===== src/rtl/mem_arb_pkg.sv =====
// Shared types and constants for the two-port SPI read arbiter.
package mem_arb_pkg;

  localparam int unsigned ADDR_W     = 24;
  localparam int unsigned DATA_W     = 32;
  localparam int unsigned NB_W       = 3;
  localparam int unsigned MEM_NB_W   = 4;
  localparam int unsigned NBYTES_MIN = 1;
  localparam int unsigned NBYTES_MAX = 4;

  localparam logic PORT_I = 1'b0;
  localparam logic PORT_D = 1'b1;

  typedef enum logic [1:0] {
    IDLE,
    ISSUE,
    RELEASE
  } state_e;

  typedef struct packed {
    logic [ADDR_W-1:0] addr;
    logic [NB_W-1:0]   nbytes;
  } rd_req_t;

  function automatic logic nbytes_legal(input logic [NB_W-1:0] nb);
    return (nb >= NB_W'(NBYTES_MIN)) && (nb <= NB_W'(NBYTES_MAX));
  endfunction

endpackage


===== src/rtl/mem_byte_order.sv =====
// Reorders the engine's MSB-first byte stream into a little-endian word;
// lanes at or above nbytes are zero.
module mem_byte_order
  import mem_arb_pkg::*;
(
  input  logic [DATA_W-1:0] mem_rdata_i,
  input  logic [NB_W-1:0]   nbytes_i,
  output logic [DATA_W-1:0] rdata_c_o
);

  localparam int unsigned LANES = DATA_W / 8;

  // Byte k of the result came in as the (n-1-k)-th lowest byte of mem_rdata.
  always_comb begin
    rdata_c_o = '0;
    if (nbytes_i <= NB_W'(NBYTES_MAX)) begin
      for (int unsigned k = 0; k < LANES; k++) begin
        for (int unsigned j = 0; j < LANES; j++) begin
          if (32'(nbytes_i) == k + j + 1) begin
            rdata_c_o[8*k +: 8] = mem_rdata_i[8*j +: 8];
          end
        end
      end
    end
  end

endmodule


===== src/rtl/mem_arbiter.sv =====
// Round-robin arbiter sharing one SPI read engine between fetch (i) and
// load (d) ports, with a per-transaction watchdog.
module mem_arbiter
  import mem_arb_pkg::*;
#(
  parameter int unsigned TIMEOUT_CYCLES = 4096,
  parameter int unsigned TMO_W          = 16
) (
  input  logic                clk,
  input  logic                rst_n,
  input  logic                i_req,
  input  logic [ADDR_W-1:0]   i_addr,
  input  logic [NB_W-1:0]     i_nbytes,
  output logic                i_ack,
  output logic                i_err,
  output logic [DATA_W-1:0]   i_rdata,
  input  logic                d_req,
  input  logic [ADDR_W-1:0]   d_addr,
  input  logic [NB_W-1:0]     d_nbytes,
  output logic                d_ack,
  output logic                d_err,
  output logic [DATA_W-1:0]   d_rdata,
  output logic                mem_start,
  output logic [ADDR_W-1:0]   mem_addr,
  output logic [MEM_NB_W-1:0] mem_nbytes,
  input  logic                mem_done,
  input  logic [DATA_W-1:0]   mem_rdata,
  output logic                busy
);

  state_e              state_q, state_d;
  logic                last_q, last_d;
  logic                grant_q, grant_d;
  logic [TMO_W-1:0]    wdog_q, wdog_d;
  logic                mem_start_q, mem_start_d;
  logic [ADDR_W-1:0]   mem_addr_q, mem_addr_d;
  logic [MEM_NB_W-1:0] mem_nbytes_q, mem_nbytes_d;
  logic                i_ack_q, i_ack_d, d_ack_q, d_ack_d;
  logic                i_err_q, i_err_d, d_err_q, d_err_d;
  logic [DATA_W-1:0]   i_rdata_q, i_rdata_d, d_rdata_q, d_rdata_d;

  rd_req_t             i_bus, d_bus, sel;
  logic                fin, fin_err;
  logic [DATA_W-1:0]   fin_data;
  logic [DATA_W-1:0]   swapped;

  assign i_bus = '{addr: i_addr, nbytes: i_nbytes};
  assign d_bus = '{addr: d_addr, nbytes: d_nbytes};

  mem_byte_order u_byte_order (
    .mem_rdata_i (mem_rdata),
    .nbytes_i    (mem_nbytes_q[NB_W-1:0]),
    .rdata_c_o   (swapped)
  );

  always_comb begin
    state_d      = state_q;
    last_d       = last_q;
    grant_d      = grant_q;
    wdog_d       = wdog_q;
    mem_start_d  = mem_start_q;
    mem_addr_d   = mem_addr_q;
    mem_nbytes_d = mem_nbytes_q;
    i_ack_d      = 1'b0;
    d_ack_d      = 1'b0;
    i_err_d      = i_err_q;
    d_err_d      = d_err_q;
    i_rdata_d    = i_rdata_q;
    d_rdata_d    = d_rdata_q;
    sel          = i_bus;
    fin          = 1'b0;
    fin_err      = 1'b0;
    fin_data     = '0;

    unique case (state_q)
      IDLE: begin
        if (i_req || d_req) begin
          if (i_req && d_req) grant_d = ~last_q;
          else                grant_d = d_req ? PORT_D : PORT_I;
          sel          = (grant_d == PORT_D) ? d_bus : i_bus;
          last_d       = grant_d;
          wdog_d       = '0;
          mem_addr_d   = sel.addr;
          mem_nbytes_d = MEM_NB_W'(sel.nbytes);
          if (nbytes_legal(sel.nbytes)) begin
            state_d     = ISSUE;
            mem_start_d = 1'b1;
          end else begin
            // Illegal length: answer with an error without touching the engine.
            state_d = RELEASE;
            fin     = 1'b1;
            fin_err = 1'b1;
          end
        end
      end
      ISSUE: begin
        if (mem_done) begin
          fin         = 1'b1;
          fin_data    = swapped;
          mem_start_d = 1'b0;
          state_d     = RELEASE;
        end else if (wdog_q == TMO_W'(TIMEOUT_CYCLES - 1)) begin
          fin         = 1'b1;
          fin_err     = 1'b1;
          mem_start_d = 1'b0;
          state_d     = RELEASE;
        end else begin
          wdog_d = wdog_q + TMO_W'(1);
        end
      end
      RELEASE: begin
        // Requests ignored here so mem_start stays low long enough to re-arm the engine.
        mem_start_d = 1'b0;
        state_d     = IDLE;
      end
      default: state_d = IDLE;
    endcase

    if (fin) begin
      if (grant_d == PORT_I) begin
        i_ack_d   = 1'b1;
        i_err_d   = fin_err;
        i_rdata_d = fin_data;
      end else begin
        d_ack_d   = 1'b1;
        d_err_d   = fin_err;
        d_rdata_d = fin_data;
      end
    end
  end

  always_ff @(posedge clk) begin
    if (!rst_n) begin
      state_q      <= IDLE;
      last_q       <= PORT_D;
      grant_q      <= PORT_I;
      wdog_q       <= '0;
      mem_start_q  <= 1'b0;
      mem_addr_q   <= '0;
      mem_nbytes_q <= '0;
      i_ack_q      <= 1'b0;
      d_ack_q      <= 1'b0;
      i_err_q      <= 1'b0;
      d_err_q      <= 1'b0;
      i_rdata_q    <= '0;
      d_rdata_q    <= '0;
    end else begin
      state_q      <= state_d;
      last_q       <= last_d;
      grant_q      <= grant_d;
      wdog_q       <= wdog_d;
      mem_start_q  <= mem_start_d;
      mem_addr_q   <= mem_addr_d;
      mem_nbytes_q <= mem_nbytes_d;
      i_ack_q      <= i_ack_d;
      d_ack_q      <= d_ack_d;
      i_err_q      <= i_err_d;
      d_err_q      <= d_err_d;
      i_rdata_q    <= i_rdata_d;
      d_rdata_q    <= d_rdata_d;
    end
  end

  assign mem_start  = mem_start_q;
  assign mem_addr   = mem_addr_q;
  assign mem_nbytes = mem_nbytes_q;
  assign i_ack      = i_ack_q;
  assign i_err      = i_err_q;
  assign i_rdata    = i_rdata_q;
  assign d_ack      = d_ack_q;
  assign d_err      = d_err_q;
  assign d_rdata    = d_rdata_q;
  assign busy       = (state_q != IDLE);

endmodule


===== config.mk =====
export PLATFORM = asap7
export DESIGN_NAME = mem_arbiter
export DESIGN_NICKNAME = d
export VERILOG_FILES = /design/src/rtl/mem_arb_pkg.sv /design/src/rtl/mem_byte_order.sv /design/src/rtl/mem_arbiter.sv
export SDC_FILE = /design/constraint.sdc
export NUM_CORES = 1
export LEC_CHECK = 0
export ABC_AREA = 1
export BUFFER_PORTS_ARGS = -buffer_cell BUFx2_ASAP7_75t_R
export CORE_MARGIN = 1.5
export CORE_UTILIZATION = 35
export CORNER = BC
export DETAILED_ROUTE_END_ITERATION = 10
export PLACE_DENSITY = 0.55
export SLEW_MARGIN = 20
export SYNTH_ARGS = -nofsm -noshare
export SYNTH_HDL_FRONTEND = slang
export SYNTH_HIERARCHICAL = 1
export SYNTH_MINIMUM_KEEP_SIZE = 0
export SYNTH_SLANG_ARGS = --single-unit

===== constraint.sdc =====
# times in ps, capacitances in fF
create_clock -name clk -period 210 [get_ports clk]
set_input_delay 10.5 -clock clk [delete_from_list [all_inputs] [get_ports clk]]
set_output_delay 10.5 -clock clk [all_outputs]
set_load 3 [all_outputs]

* Yosys cells after proc, flatten, opt, wreduce, memory -nomap -nowiden
Cells that the tools add are included.
Word-level totals: flip-flop bits (word level) 116, logic and storage cells 97, output and inout port bits 98, input bits 91
Operators by class: equality and inequality tests 15, magnitude comparators 3, bitwise gates (word level) 2, muxes and demuxes 49, $add $sub $neg 1, reductions and logical operators 14
Operators with widths (number):
- $mux W8 | 16
- $mux W32 | 3
- $mux W16 | 3
- $pmux W16 S2 | 1
- $mux W27 | 1
- $mux W1 | 17
- $add A16 B1 Y16 const B | 1
- $eq A16 B12 Y1 const B | 1
- $eq A3 B3 Y1 const B | 4
- $reduce_and A2 Y1 | 5
- $mux W2 | 4
- $ne A2 B2 Y1 const B | 4
- $reduce_and A4 Y1 | 2
- $eq A3 B2 Y1 const B | 2
- $le A3 B3 Y1 const B | 2
- $pmux W1 S2 | 2
- $pmux W2 S2 | 1
- $reduce_bool A2 Y1 | 2
- $eq A3 B1 Y1 const B | 1
- $ge A3 B1 Y1 const B | 1
- $ne A3 B3 Y1 const B | 1
- $pmux W1 S3 | 1
- $reduce_bool A3 Y1 | 1
- $eq A2 B1 Y1 const B | 1
- 5 further kinds | 7

* Longest topological paths before layout
word-level depth 11, gate-level depth with buffers 12, gate-level depth less buffers 10

* Modules after synthesis
The synthesis kept the hierarchy.
By module, submodules not included:
- mem_arbiter | cells each 761, seq. area each 33.826 um2, area each 94.610 um2, instances 1
- mem_byte_order | cells each 153, seq. area each 0.000 um2, area each 17.073 um2, instances 1

* Least setup slack after synthesis
Ideal clock, no wire load.
kind reg2reg, start point register mem_nbytes_q[0], in the netlist mem_nbytes[0], end point register d_rdata_q[5], in the netlist d_rdata[5], clock period less this slack 226.8 ps, cell stages (with the launch flop) 12, slack -16.8 ps, setup time 15.4 ps, buffers on the path 2, arrival time 211.5 ps, cells stage by stage DFFHQNx1 INVx1 BUFx6f NOR2x2 NAND2x2 BUFx12f NOR2x1 NOR2x1 NAND2x2 AND3x1 OAI21x1 NOR2x2
Between the ends: word-level cells in the longest chain between the ends 8, elaborated cells on any way between the ends 12, those cells by class order compare: 1; eq/ne: 4; mux: 7
RTL lines:
- from (decl) | line mem_arbiter.sv:37 | logic [MEM_NB_W-1:0] mem_nbytes_q, mem_nbytes_d;
- from (signal assigned) | line mem_arbiter.sv:154 | mem_nbytes_q <= mem_nbytes_d;
- $eq A3 B1 Y1 | line mem_byte_order.sv:19 | if (32'(nbytes_i) == k + j + 1) begin
- $mux W8 (4 in a row) | line mem_byte_order.sv:19
- $mux W32 * | line mem_byte_order.sv:16 | if (nbytes_i <= NB_W'(NBYTES_MAX)) begin
- via swapped[5] | line mem_arbiter.sv:45 | logic [DATA_W-1:0] swapped;
- $mux W32 * | line mem_arbiter.sv:97 | if (mem_done) begin
- $mux W32 * | line mem_arbiter.sv:75 | unique case (state_q)
- to (signal assigned) | line mem_arbiter.sv:160 | d_rdata_q <= d_rdata_d;
- to (decl) | line mem_arbiter.sv:40 | logic [DATA_W-1:0] i_rdata_q, i_rdata_d, d_rdata_q, d_rdata_d;
Mark *: on every way through the listed nets, which the timed path passes. The rest lies on a longest branch. A chain may end at the register's enable or synchronous reset.

* Worst setup path after layout
start point register last_q, end point register i_rdata_q[22], in the netlist i_rdata[22]
Between the ends: word-level cells in the longest chain between the ends 11, elaborated cells on any way between the ends 15, those cells by class order compare: 2; mux: 9; bitwise: 2; reduce/logical: 2
RTL lines:
- from (decl) | line mem_arbiter.sv:32 | logic last_q, last_d;
- from (signal assigned) | line mem_arbiter.sv:149 | last_q <= last_d;
- $not A1 Y1 * | line mem_arbiter.sv:78 | if (i_req && d_req) grant_d = ~last_q;
- $mux W1 * | line mem_arbiter.sv:78
- $mux W1 * | line mem_arbiter.sv:77 | if (i_req || d_req) begin
- $mux W1 * | line mem_arbiter.sv:75
- $mux W27 | line mem_arbiter.sv:80 | sel = (grant_d == PORT_D) ? d_bus : i_bus;
- $ge A3 B1 Y1 / $le A3 B3 Y1 (equally long branches) | line mem_arb_pkg.sv:26 | return (nb >= NB_W'(NBYTES_MIN)) && (nb <= NB_W'(NBYTES_MAX));
- $logic_and A1 B1 Y1 | line mem_arb_pkg.sv:26
- $mux W1 | line mem_arbiter.sv:85 | if (nbytes_legal(sel.nbytes)) begin
- $mux W1 | line mem_arbiter.sv:77
- $pmux W1 S2 | line mem_arbiter.sv:75
- $reduce_and A2 Y1 (no source line) *
- to (signal assigned) | line mem_arbiter.sv:159 | i_rdata_q <= i_rdata_d;
- to (decl) | line mem_arbiter.sv:40
Mark *: on every way between the ends. The rest lies on a longest branch, timed or not. The select of a mux whose other input is x is not followed.

==> qor.csv <==
metric,value,unit
max_cap viols,0,
Sw Ratio,34.3,%
combinational power share,40.9,%
clock network power share,30.3,%
worst setup margin,-10.7,ps
antenna-violating nets left,0,
Die Ht,20.9,um
"Clk pin slew, worst setup/hold paths",12,ps
die area,435,sq um
layout cell share with drive strength beyond 1,54.9,%
Synth Register Bits,116,
die width,20.9,um
crit path cell chain,INVx1 -> AOI21x1 -> BUFx3 -> NAND2x1 -> NAND2x1 -> NAND3x1 -> AOI21x1 -> OAI21x1 -> BUFx6f -> BUFx6f -> AND2x2 -> NOR2x2,
clk root buf,BUFx4,
GP Congestion,0.568,
crit path time final,221,ps
asr flop ratio synth,0,%
initial DRC count,97,
starting density of the core,35.7,%
slowest CP cell,DFFHQNx1,
"Clk Latency, worst-skew pair",63,ps
FF-to-FF Start,last_q,
drt pass-1 iters,4,
Setup crit end kind,register,
Via Count,8895,
Port Buffers,187,
Top Ports,189,
CP Max Fanout,11,
Int Power,2.48,mW
core area,313,sq um
CTS tree,built,
HP Start,mem_rdata[3],
Fmax achieved,4530,MHz
pin count of the biggest net entering global routing,37,
total CTS buffers,17,
Synth Cell Area,112,sq um
Cell variety after synth,35,
Antenna diodes,0,
Final #Nets,1406,
synthesized instance count,914,
required time of the critical path,263,ps
"commonest non-fill, non-tap cells in the layout","BUFx2 (351), INVx1 (157), DFFHQNx1 (116)",
vias per cell,6.10,
CP startpoint,last_q,
PD cells,24900,nW/um^2
Row Count,65,
H-tree levels,4,
clk_skew,4.45,ps
Final Slew Violations,0,
sequential area share after synthesis,30.3,%
total detailed-routing wirelength,2.85,mm
Leak,101,nW
Post-Syn Nets,1005,
final hold vios,0,
Min-Delay Endpoint,i_rdata[11],
Critical Path Max Stage Delay,41,ps
violated checks,negative setup slack,
DRC Markers,0,
post-synthesis to final-layout area growth,35.8,%
Max VDD drop,6.51,mV
gr ovfl total,0,
GRT Overall Usage,7.98,%
Hold Path Stages,6,
RSZ-0062 raised after global routing,yes,
first-pass GRT wire length,4.42,mm
worst setup path category,register to register,
"most common cell after layout, fill and taps aside",BUFx2,
type of origin of the critical path,register,
post-DP HPWL,2.02,mm
Sinks on Clock Net,116,
register-to-register setup slack,-11,ps
worst relative slew slack,65.9,%
CP arrival,274,ps
worst hold path class,input port to register,
Slew @ Worst Pin,109,ps
CTS Buffer Depth,2,
final setup fails,66,
Sequential Power Share,28.8,%
Worst R2R End,i_rdata[22],
Synth Flop Type,DFFHQNx1,
final worst path period share,105,%
Post-Place Setup Slack,-17.9,ps
vias in the first global route,8549,
per-cell routed wire length,1.95,um
Worst Reg-to-Reg Cells,12,
status,"finished, violations left",
Final Util,48.5,%
P_sw,1.29,mW
Mean Syn Cell Area,0.122,sq um
"Warnings, synthesis",33,
[metrics by stage]
| step | cell area [sq um] | TNS (ps) | total power [mW] | hold slack, ps | std cells |
|---|---|---|---|---|---|
| finish | 152 | -396 | 3.77 | 0.145 | 1458 |
| global route | 152 | -1057 | 3.89 | 0.387 | 1458 |
| CTS | 150 | -474 | 3.77 | 0.178 | 1452 |
| detailed placement | 130 | -891 | 2.48 | 39.4 | 1247 |
| global placement | 130 | -750 | 2.48 | 39.3 | 1247 |
| floorplan | 112 | -475 | 2.23 | 27.6 | 914 |
[kinds of logic after synthesis]
logic type	count (synthesis)	synth area share (%)
AND/OR/NAND/NOR	379	37.7
buffers and inverters	220	12.7
AO/OA/AOI/OAI	197	19.2
flip-flops	116	30.3
XOR/XNOR	1	0.144
other	1	0.0392
[worst max-delay path, delay by kind of cell, from the launching register on]
kind	cells	cell delay, ps
flip-flops	1	41
AO/OA/AOI/OAI	3	45
buffers and inverters	4	66
AND/OR/NAND/NOR	5	55
[how the worst max path moves through the flow]
stage / to / slack [ps] / depth (start not counted)
2_1_floorplan: d_rdata[10] / -9 / 12
3_3_place_gp: d_rdata[7] / -15 / 11
3_5_place_dp: d_rdata[8] / -18 / 11
4_1_cts: i_rdata[24] / -10 / 12
5_1_grt: i_rdata[22] / -20 / 12
6_report: i_rdata[22] / -11 / 12
[layer usage]
metal,vias to the layer above,share of wire (%),routed length [um],GRT usage [%]
M1,3645,-,-,-
M2,4704,41,1170,17.9
M3,444,46,1310,15.5
M4,102,11,301,3.75
M5,0,2.5,72,1.70
M6,0,0,0,0
M7,-,0,0,0
[registers in the layout (all words and copies together) (netlist names)]
name        flops
d_rdata        32
i_rdata        32
mem_addr       24
wdog_q         16
mem_nbytes      3
state_q         2
d_ack           1
d_err           1
grant_q         1
i_ack           1
i_err           1
last_q          1
mem_start       1
[final cells by class]
cell class                 instances  area, sq um
clock buffer                      23         5.06
timing repair buffer             435         34.8
inverter                         167         7.57
multi-input combinational        577         65.3
fill                            1633          161
clock inverter                     9         1.31
tap                              130         3.79
sequential                       116         33.8
tie                                1       0.0437
[power by group through the flow]
stage	combinational, mW	sequential [mW]	clock [mW]
after floorplan	1.12	1.10	0
after global placement	1.37	1.11	0
after detailed placement	1.37	1.11	0
after CTS	1.52	1.09	1.16
after global routing	1.61	1.09	1.18
final	1.54	1.09	1.14
[timing repair]
action / CTS / global route
endpoints found under the hold margin: 52 / 3
cloned: 4 / 2
setup buffers: 6 / 4
pin swaps: 22 / 23
setup endpoints to repair: 66 / 75
gates resized for setup: 28 / 23
hold buffers: 163 / 2
[cells in the mapped netlist, types with 10 or more instances]
cell | instances | area [sq um]
AND2x2 | 90 | 7.87
BUFx12f | 10 | 2.62
OA21x2 | 59 | 6.02
AND2x4 | 10 | 1.46
NOR2x2 | 64 | 9.33
AND3x1 | 39 | 3.41
BUFx2 | 29 | 2.11
AO21x1 | 34 | 2.97
NAND2x1 | 41 | 3.59
DFFHQNx1 | 116 | 33.8
INVx1 | 160 | 7.00
NOR2x1 | 63 | 5.51
NAND2x2 | 15 | 2.19
NOR3x1 | 24 | 3.85
NAND3x1 | 26 | 4.17
OAI21x1 | 79 | 9.21
Power figures use the tool's default switching activity.
